==> src/rtl/pwm_oc_pkg.sv <==
// rtl/pwm_oc_pkg.sv - shared types and constants for the PWM output-stage break controller
// Purpose: FSM state encoding and default break-filter width.
// Contents: pwm_oc_state_t (ST_IDLE, ST_RUN, ST_BRK), FILT_WIDTH_DEF.
package pwm_oc_pkg;

    typedef enum logic [1:0] {
        ST_IDLE = 2'b00,
        ST_RUN  = 2'b01,
        ST_BRK  = 2'b10
    } pwm_oc_state_t;

    localparam int FILT_WIDTH_DEF = 4;

endpackage

==> src/rtl/pwm_oc_brk_filter.sv <==
// rtl/pwm_oc_brk_filter.sv - break input synchroniser, polarity select and consecutive-sample filter
// Purpose: turns the raw asynchronous break pin into a registered, filtered break detect.
// Ports:
//   clk_psc_i   prescaled clock
//   rst_i       synchronous reset, active-high
//   brk_i       raw asynchronous break input
//   brk_pol_i   1 = active-high break, 0 = active-low break
//   brk_filt_i  extra consecutive active samples required
//   brk_det_o   registered break detect
// Macro PWM_OC_BRK_FILTER_EN: when defined the sample counter is built; otherwise
// brk_det_o is the registered active sample and brk_filt_i is ignored.
module pwm_oc_brk_filter
    import pwm_oc_pkg::*;
#(
    parameter int FILT_WIDTH = FILT_WIDTH_DEF
) (
    input  logic                  clk_psc_i,
    input  logic                  rst_i,
    input  logic                  brk_i,
    input  logic                  brk_pol_i,
    input  logic [FILT_WIDTH-1:0] brk_filt_i,
    output logic                  brk_det_o
);

    logic sync1;
    logic sync2;
    logic active;

    always_ff @(posedge clk_psc_i) begin
        if (rst_i) begin
            sync1 <= 1'b0;
            sync2 <= 1'b0;
        end else begin
            sync1 <= brk_i;
            sync2 <= sync1;
        end
    end

    assign active = sync2 ^ ~brk_pol_i;

`ifdef PWM_OC_BRK_FILTER_EN
    logic [FILT_WIDTH-1:0] cnt;

    // cnt holds the number of consecutive active samples seen before this one,
    // so this sample completes the run when cnt has reached brk_filt_i.
    always_ff @(posedge clk_psc_i) begin
        if (rst_i) begin
            cnt       <= '0;
            brk_det_o <= 1'b0;
        end else if (active) begin
            if (cnt != {FILT_WIDTH{1'b1}}) begin
                cnt <= cnt + 1'b1;
            end
            brk_det_o <= (cnt >= brk_filt_i);
        end else begin
            cnt       <= '0;
            brk_det_o <= 1'b0;
        end
    end
`else
    logic unused_filt;
    assign unused_filt = ^brk_filt_i;

    always_ff @(posedge clk_psc_i) begin
        if (rst_i) begin
            brk_det_o <= 1'b0;
        end else begin
            brk_det_o <= active;
        end
    end
`endif

endmodule

==> src/rtl/pwm_oc_break_ctrl.sv <==
// rtl/pwm_oc_break_ctrl.sv - main output enable and break controller for one complementary PWM channel
// Purpose: sequences the pad stage through IDLE/RUN/BRK, keeps a sticky break flag and
// muxes PWM data, idle levels or tri-state onto the pads.
// Ports:
//   clk_psc_i, rst_i                 clock, synchronous active-high reset
//   update_event_i, aoe_i            update pulse and automatic re-enable on it
//   brk_i, brk_en_i, brk_pol_i       raw break pin, enable, polarity
//   brk_filt_i                       extra consecutive break samples required
//   moe_set_i, moe_clr_i             software MOE set / clear pulses
//   ossi_i, ois_high_i, ois_low_i    off-state select and idle levels
//   brk_flag_clr_i                   clears brk_flag_o
//   pwm_high_i, pwm_low_i            drive from the deadtime stage
//   pwm_high_o, pwm_low_o            pad data
//   oe_high_o, oe_low_o              pad output enables
//   moe_o, brk_flag_o                main output enable, sticky break flag
// Macro PWM_OC_BRK_FILTER_EN: enables the break filter counter in pwm_oc_brk_filter.
module pwm_oc_break_ctrl
    import pwm_oc_pkg::*;
#(
    parameter int FILT_WIDTH = FILT_WIDTH_DEF
) (
    input  logic                  clk_psc_i,
    input  logic                  rst_i,
    input  logic                  update_event_i,
    input  logic                  brk_i,
    input  logic                  brk_en_i,
    input  logic                  brk_pol_i,
    input  logic [FILT_WIDTH-1:0] brk_filt_i,
    input  logic                  aoe_i,
    input  logic                  moe_set_i,
    input  logic                  moe_clr_i,
    input  logic                  ossi_i,
    input  logic                  ois_high_i,
    input  logic                  ois_low_i,
    input  logic                  brk_flag_clr_i,
    input  logic                  pwm_high_i,
    input  logic                  pwm_low_i,
    output logic                  pwm_high_o,
    output logic                  pwm_low_o,
    output logic                  oe_high_o,
    output logic                  oe_low_o,
    output logic                  moe_o,
    output logic                  brk_flag_o
);

    pwm_oc_state_t state;
    pwm_oc_state_t state_next;
    logic          brk_det;
    logic          brk_act;

    pwm_oc_brk_filter #(
        .FILT_WIDTH (FILT_WIDTH)
    ) u_brk_filter (
        .clk_psc_i  (clk_psc_i),
        .rst_i      (rst_i),
        .brk_i      (brk_i),
        .brk_pol_i  (brk_pol_i),
        .brk_filt_i (brk_filt_i),
        .brk_det_o  (brk_det)
    );

    assign brk_act = brk_det & brk_en_i;

    always_ff @(posedge clk_psc_i) begin
        if (rst_i) begin
            state      <= ST_IDLE;
            brk_flag_o <= 1'b0;
        end else begin
            state <= state_next;
            if (brk_act) begin
                brk_flag_o <= 1'b1;
            end else if (brk_flag_clr_i) begin
                brk_flag_o <= 1'b0;
            end
        end
    end

    // BRK only exits to IDLE, so re-enabling always takes a fresh set or update.
    always_comb begin
        state_next = state;
        case (state)
            ST_IDLE: begin
                if ((moe_set_i | (aoe_i & update_event_i)) & ~brk_act & ~moe_clr_i) begin
                    state_next = ST_RUN;
                end
            end
            ST_RUN: begin
                if (brk_act) begin
                    state_next = ST_BRK;
                end else if (moe_clr_i) begin
                    state_next = ST_IDLE;
                end
            end
            ST_BRK: begin
                if (~brk_act) begin
                    state_next = ST_IDLE;
                end
            end
            default: state_next = ST_IDLE;
        endcase
    end

    assign moe_o = (state == ST_RUN);

    // Idle low level is masked by the high level so both switches never conduct.
    always_comb begin
        pwm_high_o = 1'b0;
        pwm_low_o  = 1'b0;
        oe_high_o  = 1'b0;
        oe_low_o   = 1'b0;
        if (!rst_i) begin
            if (moe_o) begin
                pwm_high_o = pwm_high_i;
                pwm_low_o  = pwm_low_i;
                oe_high_o  = 1'b1;
                oe_low_o   = 1'b1;
            end else if (ossi_i) begin
                pwm_high_o = ois_high_i;
                pwm_low_o  = ois_low_i & ~ois_high_i;
                oe_high_o  = 1'b1;
                oe_low_o   = 1'b1;
            end
        end
    end

endmodule

==> config.mk <==
export PLATFORM = asap7
export DESIGN_NAME = pwm_oc_break_ctrl
export DESIGN_NICKNAME = d
export VERILOG_FILES = /design/src/rtl/pwm_oc_pkg.sv /design/src/rtl/pwm_oc_brk_filter.sv /design/src/rtl/pwm_oc_break_ctrl.sv
export SDC_FILE = /design/constraint.sdc
export NUM_CORES = 1
export LEC_CHECK = 0
export ABC_AREA = 1
export BUFFER_PORTS_ARGS = -buffer_cell BUFx4_ASAP7_75t_R
export CORE_AREA = 1 1 5.1 5.3
export CORNER = TC
export CTS_CLUSTER_DIAMETER = 25
export DETAILED_ROUTE_END_ITERATION = 8
export DIE_AREA = 0 0 6.1 6.3
export SYNTH_ARGS = -nofsm -noshare
export SYNTH_HDL_FRONTEND = slang
export SYNTH_SLANG_ARGS = --single-unit
==> constraint.sdc <==
# times in ps, capacitances in fF
create_clock -name clk_psc_i -period 419 [get_ports clk_psc_i]
set_input_delay 83.8 -clock clk_psc_i [delete_from_list [all_inputs] [get_ports clk_psc_i]]
set_output_delay 83.8 -clock clk_psc_i [all_outputs]
set_load 3 [all_outputs]
==> results of run 1 <==
area by class of cell:
type | instances | area [sq um] | area share
multi-input cells | 26 | 2.770 | 0.3381
inverters | 9 | 0.5395 | 0.06584
repair buffers | 20 | 2.041 | 0.2491
well taps | 30 | 0.8748 | 0.1068
clock buffers | 3 | 0.2187 | 0.02669
flip-flops and latches | 6 | 1.750 | 0.2135
worst max-delay path by stage:
stage	to	cells past startpoint
final	pwm_low_o	7
after global routing	pwm_high_o	7
after CTS	pwm_high_o	7
after detailed placement	pwm_low_o	6
after global placement	pwm_low_o	6
after floorplan	pwm_low_o	6
cell families after synthesis:
family,share of synthesized area
flops,0.3409
simple gates,0.3295
compound gates,0.2102
buf+inv,0.1193
worst max-delay path: cells and delay by family (launching register included):
kind / cells / cell delay, ps
AO/OA/AOI/OAI: 1 / 13
buffers and inverters: 4 / 65
flip-flops: 1 / 74
AND/OR/NAND/NOR: 2 / 42
cells in the mapped netlist:
master,n
DFFHQNx1_ASAP7_75t_R,6
INVx1_ASAP7_75t_R,5
AND2x2_ASAP7_75t_R,3
AOI21x1_ASAP7_75t_R,3
NOR2x1_ASAP7_75t_R,3
AO21x1_ASAP7_75t_R,2
NAND2x1_ASAP7_75t_R,2
NOR3x1_ASAP7_75t_R,2
OA21x2_ASAP7_75t_R,2
OAI21x1_ASAP7_75t_R,2
OR3x1_ASAP7_75t_R,2
AND3x1_ASAP7_75t_R,1
AND3x2_ASAP7_75t_R,1
BUFx2_ASAP7_75t_R,1
INVx2_ASAP7_75t_R,1
INVx3_ASAP7_75t_R,1
INVx4_ASAP7_75t_R,1
INVx5_ASAP7_75t_R,1
NAND2x2_ASAP7_75t_R,1
NAND3x1_ASAP7_75t_R,1
OA211x2_ASAP7_75t_R,1
registers in the layout (all words and copies together) (netlist names):
signal	cells
brk_flag_o	1
state	2
u_brk_filter.brk_det_o	1
u_brk_filter.sync1	1
u_brk_filter.sync2	1
power breakdown:
| part | internal, mW | switching (mW) | total, mW |
|---|---|---|---|
| combinational | 0.00733 | 0.00540 | 0.0127 |
| clock | 0.00725 | 0.00594 | 0.0132 |
| sequential | 0.0179 | 0.000807 | 0.0188 |
per-layer routing:
metal	global-route usage	vias up
M7	0	-
M6	0	0
M5	0.02720	0
M4	0.03096	7
M3	0.04801	24
M2	0.07354	181
M1	-	178
placed cells by master, fill, tap and decap left out, types with 3 or more instances in the layout:
master,netlist,routed
AND2x2_ASAP7_75t_R,3,3
AOI21x1_ASAP7_75t_R,3,3
BUFx2_ASAP7_75t_R,1,3
BUFx4_ASAP7_75t_R,0,20
DFFHQNx1_ASAP7_75t_R,6,6
INVx1_ASAP7_75t_R,5,5
NOR2x1_ASAP7_75t_R,3,3
per-stage QoR:
| step | area (sq um) | hold WS (ps) | std cells |
|---|---|---|---|
| finish | 8.194 | 49.56 | 94 |
| global route | 8.194 | 50.00 | 94 |
| CTS | 8.194 | 49.88 | 94 |
| detailed placement | 7.975 | 49.28 | 91 |
| global placement | 7.975 | 50.62 | 91 |
| floorplan | 5.132 | 47.69 | 42 |
==> flow_summary.toml, run 1 <==
[cells_and_area]
area_growth_pct = 59.66
fillers = 91
layout_cell_share_with_drive_strength_beyond_1 = 0.5469
antenna-diode-count = 0
numnets_final = 85
final_core_utilization = 0.4996

[setup_path]
worst-endpoint-required_ps = 335
crit_start = "state[0]$_SDFFE_PP0P_"
critical_path.max_fanout = 5
cp_slowest_stage_delay_ps = 74
worst_setup_path_end_kind = "output port"
reg2reg_setup_slack_ps = 244
critical_path.cell_chain = "INVx4, NAND2x2, INVx5, OAI21x1, INVx3, AND3x2, BUFx4"
cpMaxStageDelayCell = "DFFHQNx1_ASAP7_75t_R"
r2r-start = "state[1]$_SDFFE_PP0P_"
worst-r2r-cell-count = 6
r2r_end = "state[0]$_SDFFE_PP0P_"
kind_of_start_point_of_the_critical_path = "flip-flop"
timing_worst_setup_path_type = "flip-flop to output port"
cp_data_arrival_time_ps = 232

[global_routing]
grt_start_max_net_pins = 7
wire_length_of_the_first_global_routing_pass_um = 163
track_usage = 0.03519
grt_pass1_vias = 401
grt_overflow = 0

[logic_synthesis]
postSynthCellCount = 42
post_synth_num_cell_types = 21
synthDominantAreaCellType = "DFFHQNx1_ASAP7_75t_R"
synth.ff_latch_count = 6
synth.net_count = 61
synth_warnings = 1
postSynthAreaPerCell_sq_um = 0.1222
synth.top_cell.area_share = 0.3409
sequential_share_of_the_synthesized_area = 0.3409
synth.area.top_cells = "DFFHQNx1_ASAP7_75t_R 34%, AOI21x1_ASAP7_75t_R 6.8%, NOR3x1_ASAP7_75t_R 6.3%, AND2x2_ASAP7_75t_R 5.1%, NOR2x1_ASAP7_75t_R 5.1%"
post_synthesis_instance_area_sq_um = 5.132

[route]
vias = 390
drt_first_pass_iters = 2
ant_nets = 0
via_per_inst = 4.149
number_of_design_rule_violations_left_by_the_first_detailed_router_iteration = 8
average_routed_wire_per_standard_cell_um = 1.000
routedLengthm2_um = 39
m3_routed_wirelength_um = 32
maxUsedRoutingLayer = "M5"
finalWirelength_um = 94
drc = 0
routed-wl-m4_um = 16

[power_and_ir_drop]
post-layout-total-power_mw = 0.04469
p_leak_nw = 7.380
power_per_unit_of_standard_cell_area_nw_per_um2 = 5454
vdd.ir_drop.worst_uv = 1394

[timing]
number_of_hold_violations_in_the_final_report = 0
maxClockFrequency_mhz = 3164
final_max_slew_viol_count = 0
max_slew_margin = 0.8006
finalWorstSetupSlack_ps = 103.0
rsz_0062_raised_after_global_routing = "no"
finalSetupViolCount = 0
period_utilization = 0.7542
layout_min_cycle_time_ps = 316.0
final.setup_skew_ps = 1.515
final.setup.tns_ps = 0
transition_at_the_pin_with_the_smallest_max_transition_slack_ps = 63.80

[floorplanning]
die-height_um = 6.300
placeable_area_sq_um = 16.40
initial_utilization = 0.3129
io_pins = 25
rows = 15
floorplan.die.width_um = 6.100
die_area_sq_um = 38.43

[clocking]
cts_max_level = 1
cts-root-buf = "BUFx2_ASAP7_75t_R"
cts_hold_buf = 0
clock_tree.buffer_depth = 2
tritoncts = "built"
cts.repair_timing.setup_buffer_count = 0
cts-buffers-inserted = 3
cts.reportedPaths.clkPinSlew_ps = 12
numClockSinks = 6
cts-resized-gates = 0
worstSkewPairLatency_ps = 36

[place]
port_buffers = 20
preCtsSetupSlack_ps = 118.6
routabilityCongestion = 0.4573
post_dp_hpwl_um = 83.30

[hold_path]
hold_path_end = "u_brk_filter.sync2$_SDFF_PP0_"
hold_depth = 1
hold_start = "u_brk_filter.sync1$_SDFF_PP0_"
min-delay-path-class = "flip-flop to flip-flop"

[flow_run]
timing.max_cap.violations = 0

[run_status]
run_status = "finished clean"
Note: power is estimated with default switching activity, not from simulation.
==> run 2, diff against run 1 <==
--- a/config.mk
+++ b/config.mk
@@ -5,7 +5,7 @@
 export SDC_FILE = /design/constraint.sdc
 export NUM_CORES = 1
 export LEC_CHECK = 0
-export ABC_AREA = 1
+export ABC_AREA = 0
 export BUFFER_PORTS_ARGS = -buffer_cell BUFx4_ASAP7_75t_R
 export CORE_AREA = 1 1 5.1 5.3
 export CORNER = TC
==> constraint.sdc (replaced) <==
# times in ps, capacitances in fF
create_clock -name clk_psc_i -period 280 [get_ports clk_psc_i]
set_input_delay 56 -clock clk_psc_i [delete_from_list [all_inputs] [get_ports clk_psc_i]]
set_output_delay 56 -clock clk_psc_i [all_outputs]
set_load 3 [all_outputs]
==> run 2 against run 1 <==
Against the previous run:
- routed wire length shrank 13%
- total power grew 41%
- clock-buffer cell count is the same
- final area shrank 9.4%
- critical path type unchanged
- sequential power grew 47%
- combinational power grew 27%
- setup slack lost 83 ps
- via count shrank 8.5%
- cell count shrank 7.4%
- synthesized cell count shrank 17%
- register-to-register slack lost 120 ps
==> flow_summary.toml, run 2 <==
[run_status]
run_status = "finished clean"

[floorplanning]
die_area_sq_um = 38.43
floorplan.die.width_um = 6.100
initial_utilization = 0.2658
io_pins = 25
die-height_um = 6.300
rows = 15
placeable_area_sq_um = 16.40

[logic_synthesis]
synth.ff_latch_count = 6
synth.area.top_cells = "DFFHQNx1_ASAP7_75t_R 40%, OA211x2_ASAP7_75t_R 11%, AND2x2_ASAP7_75t_R 10%, XOR2x2_ASAP7_75t_R 7.4%, INVx1_ASAP7_75t_R 7.0%"
synth.net_count = 54
post_synth_num_cell_types = 13
synth.top_cell.area_share = 0.4013
synthArstFlopShare = 0
synth.top_cells.by_count = "7 x INVx1_ASAP7_75t_R, 6 x DFFHQNx1_ASAP7_75t_R, 5 x AND2x2_ASAP7_75t_R"
postSynthCellCount = 35
dominantRegCellSynth = "DFFHQNx1_ASAP7_75t_R"
synthDominantAreaCellType = "DFFHQNx1_ASAP7_75t_R"
most_numerous_cell_in_the_yosys_netlist = "INVx1_ASAP7_75t_R"
synth_warnings = 1
post_synthesis_instance_area_sq_um = 4.359
sequential_share_of_the_synthesized_area = 0.4013
postSynthAreaPerCell_sq_um = 0.1245

[route]
vias = 357
average_routed_wire_per_standard_cell_um = 0.9425
finalWirelength_um = 82
via_per_inst = 4.103
drt_first_pass_iters = 2
drc = 0
number_of_design_rule_violations_left_by_the_first_detailed_router_iteration = 2
ant_nets = 0

[power_and_ir_drop]
combinationalPowerShare = 0.255
power.switching_fraction = 0.2342
internal_power_mw = 0.04837
power_per_unit_of_standard_cell_area_nw_per_um2 = 8512
sequentialPowerShare = 0.439
total_switching_power_mw = 0.01480
clockPowerShare = 0.307
p_leak_nw = 6.710
vdd.ir_drop.worst_uv = 1418

[setup_path]
worst_setup_path_end_kind = "output port"
crit_start = "state[1]$_SDFFE_PP0P_"
critical_path.max_fanout = 6
timing_worst_setup_path_type = "flip-flop to output port"
r2r-start = "state[1]$_SDFFE_PP0P_"
cp_data_arrival_time_ps = 204
worst-endpoint-required_ps = 224
kind_of_start_point_of_the_critical_path = "flip-flop"
cp_slowest_stage_delay_ps = 67
critical_path.cell_chain = "INVx1, OA211x2, OA21x2, BUFx4"
cpMaxStageDelayCell = "DFFHQNx1_ASAP7_75t_R"

[place]
preCtsSetupSlack_ps = 37.28
dp.cells = 84
post_dp_hpwl_um = 72.70
routabilityCongestion = 0.4815
port_buffers = 20

[timing]
final.setup.tns_ps = 0
max_slew_margin = 0.8506
transition_at_the_pin_with_the_smallest_max_transition_slack_ps = 47.79
period_utilization = 0.9302
rsz_0062_raised_after_global_routing = "no"
layout_min_cycle_time_ps = 260.5
finalWorstSetupSlack_ps = 19.54
number_of_hold_violations_in_the_final_report = 0
final.setup_skew_ps = 1.510
final_max_slew_viol_count = 0
maxClockFrequency_mhz = 3839
finalSetupViolCount = 0

[flow_run]
timing.max_cap.violations = 0

[cells_and_area]
final-seq-area_sq_um = 1.750
largest_reg_flops = 2
fillers = 97
multiInputGateArea_sq_um = 2.143
antenna-diode-count = 0
area_growth_pct = 70.25
layout.cells.most_common_list = "20 x BUFx4_ASAP7_75t_R, 7 x INVx1_ASAP7_75t_R, 6 x DFFHQNx1_ASAP7_75t_R"
numnets_final = 78
regMostFlops = "state"
stdcell_count = 87
layout_cell_share_with_drive_strength_beyond_1 = 0.6842
layout_commonest_cell = "BUFx4_ASAP7_75t_R"

[global_routing]
wire_length_of_the_first_global_routing_pass_um = 133
grt_overflow = 0
track_usage = 0.02904
grt_pass1_vias = 369
grt_start_max_net_pins = 9

[clocking]
cts-buffers-inserted = 3
cts_hold_buf = 0
cts.reportedPaths.clkPinSlew_ps = 12
cts_max_level = 1
numClockSinks = 6
tritoncts = "built"
cts-resized-gates = 0
cts.repair_timing.setup_buffer_count = 0
clock_tree.buffer_depth = 2
cts-root-buf = "BUFx2_ASAP7_75t_R"
worstSkewPairLatency_ps = 35

[hold_path]
hold_start = "rst_i"
min-delay-path-class = "input port to flip-flop"
## run 2: critical path: cells and delay by family, from the launching register on
kind | cells | cell delay, ps
compound gates | 2 | 57
buf+inv | 2 | 44
flops | 1 | 67
## run 2: metrics by stage
step | power, mW | cell area [sq um] | hold WS (ps) | utilization
after floorplan | 0.03619 | 4.359 | 47.69 | -
after global placement | 0.04458 | 7.203 | 51.85 | 0.4391
after detailed placement | 0.04457 | 7.203 | 49.58 | 0.4391
after CTS | 0.06390 | 7.421 | 38.14 | 0.4524
after global routing | 0.06523 | 7.421 | 37.27 | 0.4524
final | 0.06317 | 7.421 | 38.92 | 0.4524
## run 2: per-layer routing
metal	up-vias	GRT usage	wire length, um
M1	158	-	-
M2	165	0.05521	31
M3	25	0.04150	29
M4	9	0.02867	15
M5	0	0.02285	6
M6	0	0	0
M7	-	0	0
## run 2: final timing paths
check,endpoint,slack (ps),cells after the start
worst max register to register,state[1]$_SDFFE_PP0P_,127,2
worst max-delay path,pwm_high_o,20,4
worst min register to register,u_brk_filter.sync2$_SDFF_PP0_,50,1
worst min-delay path,u_brk_filter.sync2$_SDFF_PP0_,39,2
## run 2: power groups by stage
stage	logic [mW]	registers [mW]	clock network (mW)
after floorplan	0.00792	0.0283	0
after global placement	0.0162	0.0284	0
final	0.0161	0.0277	0.0194
after detailed placement	0.0162	0.0284	0
after global routing	0.0168	0.0278	0.0206
after CTS	0.0163	0.0277	0.0199
## run 2: cell type report
cell class                      instances  share of cell area
Tap cell                               30              0.1179
Timing Repair Buffer                   20              0.2750
Inverter                                8             0.05305
Sequential cell                         6              0.2358
Multi-Input combinational cell         20              0.2888
Clock buffer                            3             0.02947
## run 2: kinds of logic after synthesis
family,share of synthesized area
AOI/OAI and AO/OA,0.2308
DFF,0.4013
xor gates and xnor gates,0.07358
buffers and inverters,0.1070
and+or+nand+nor,0.1873
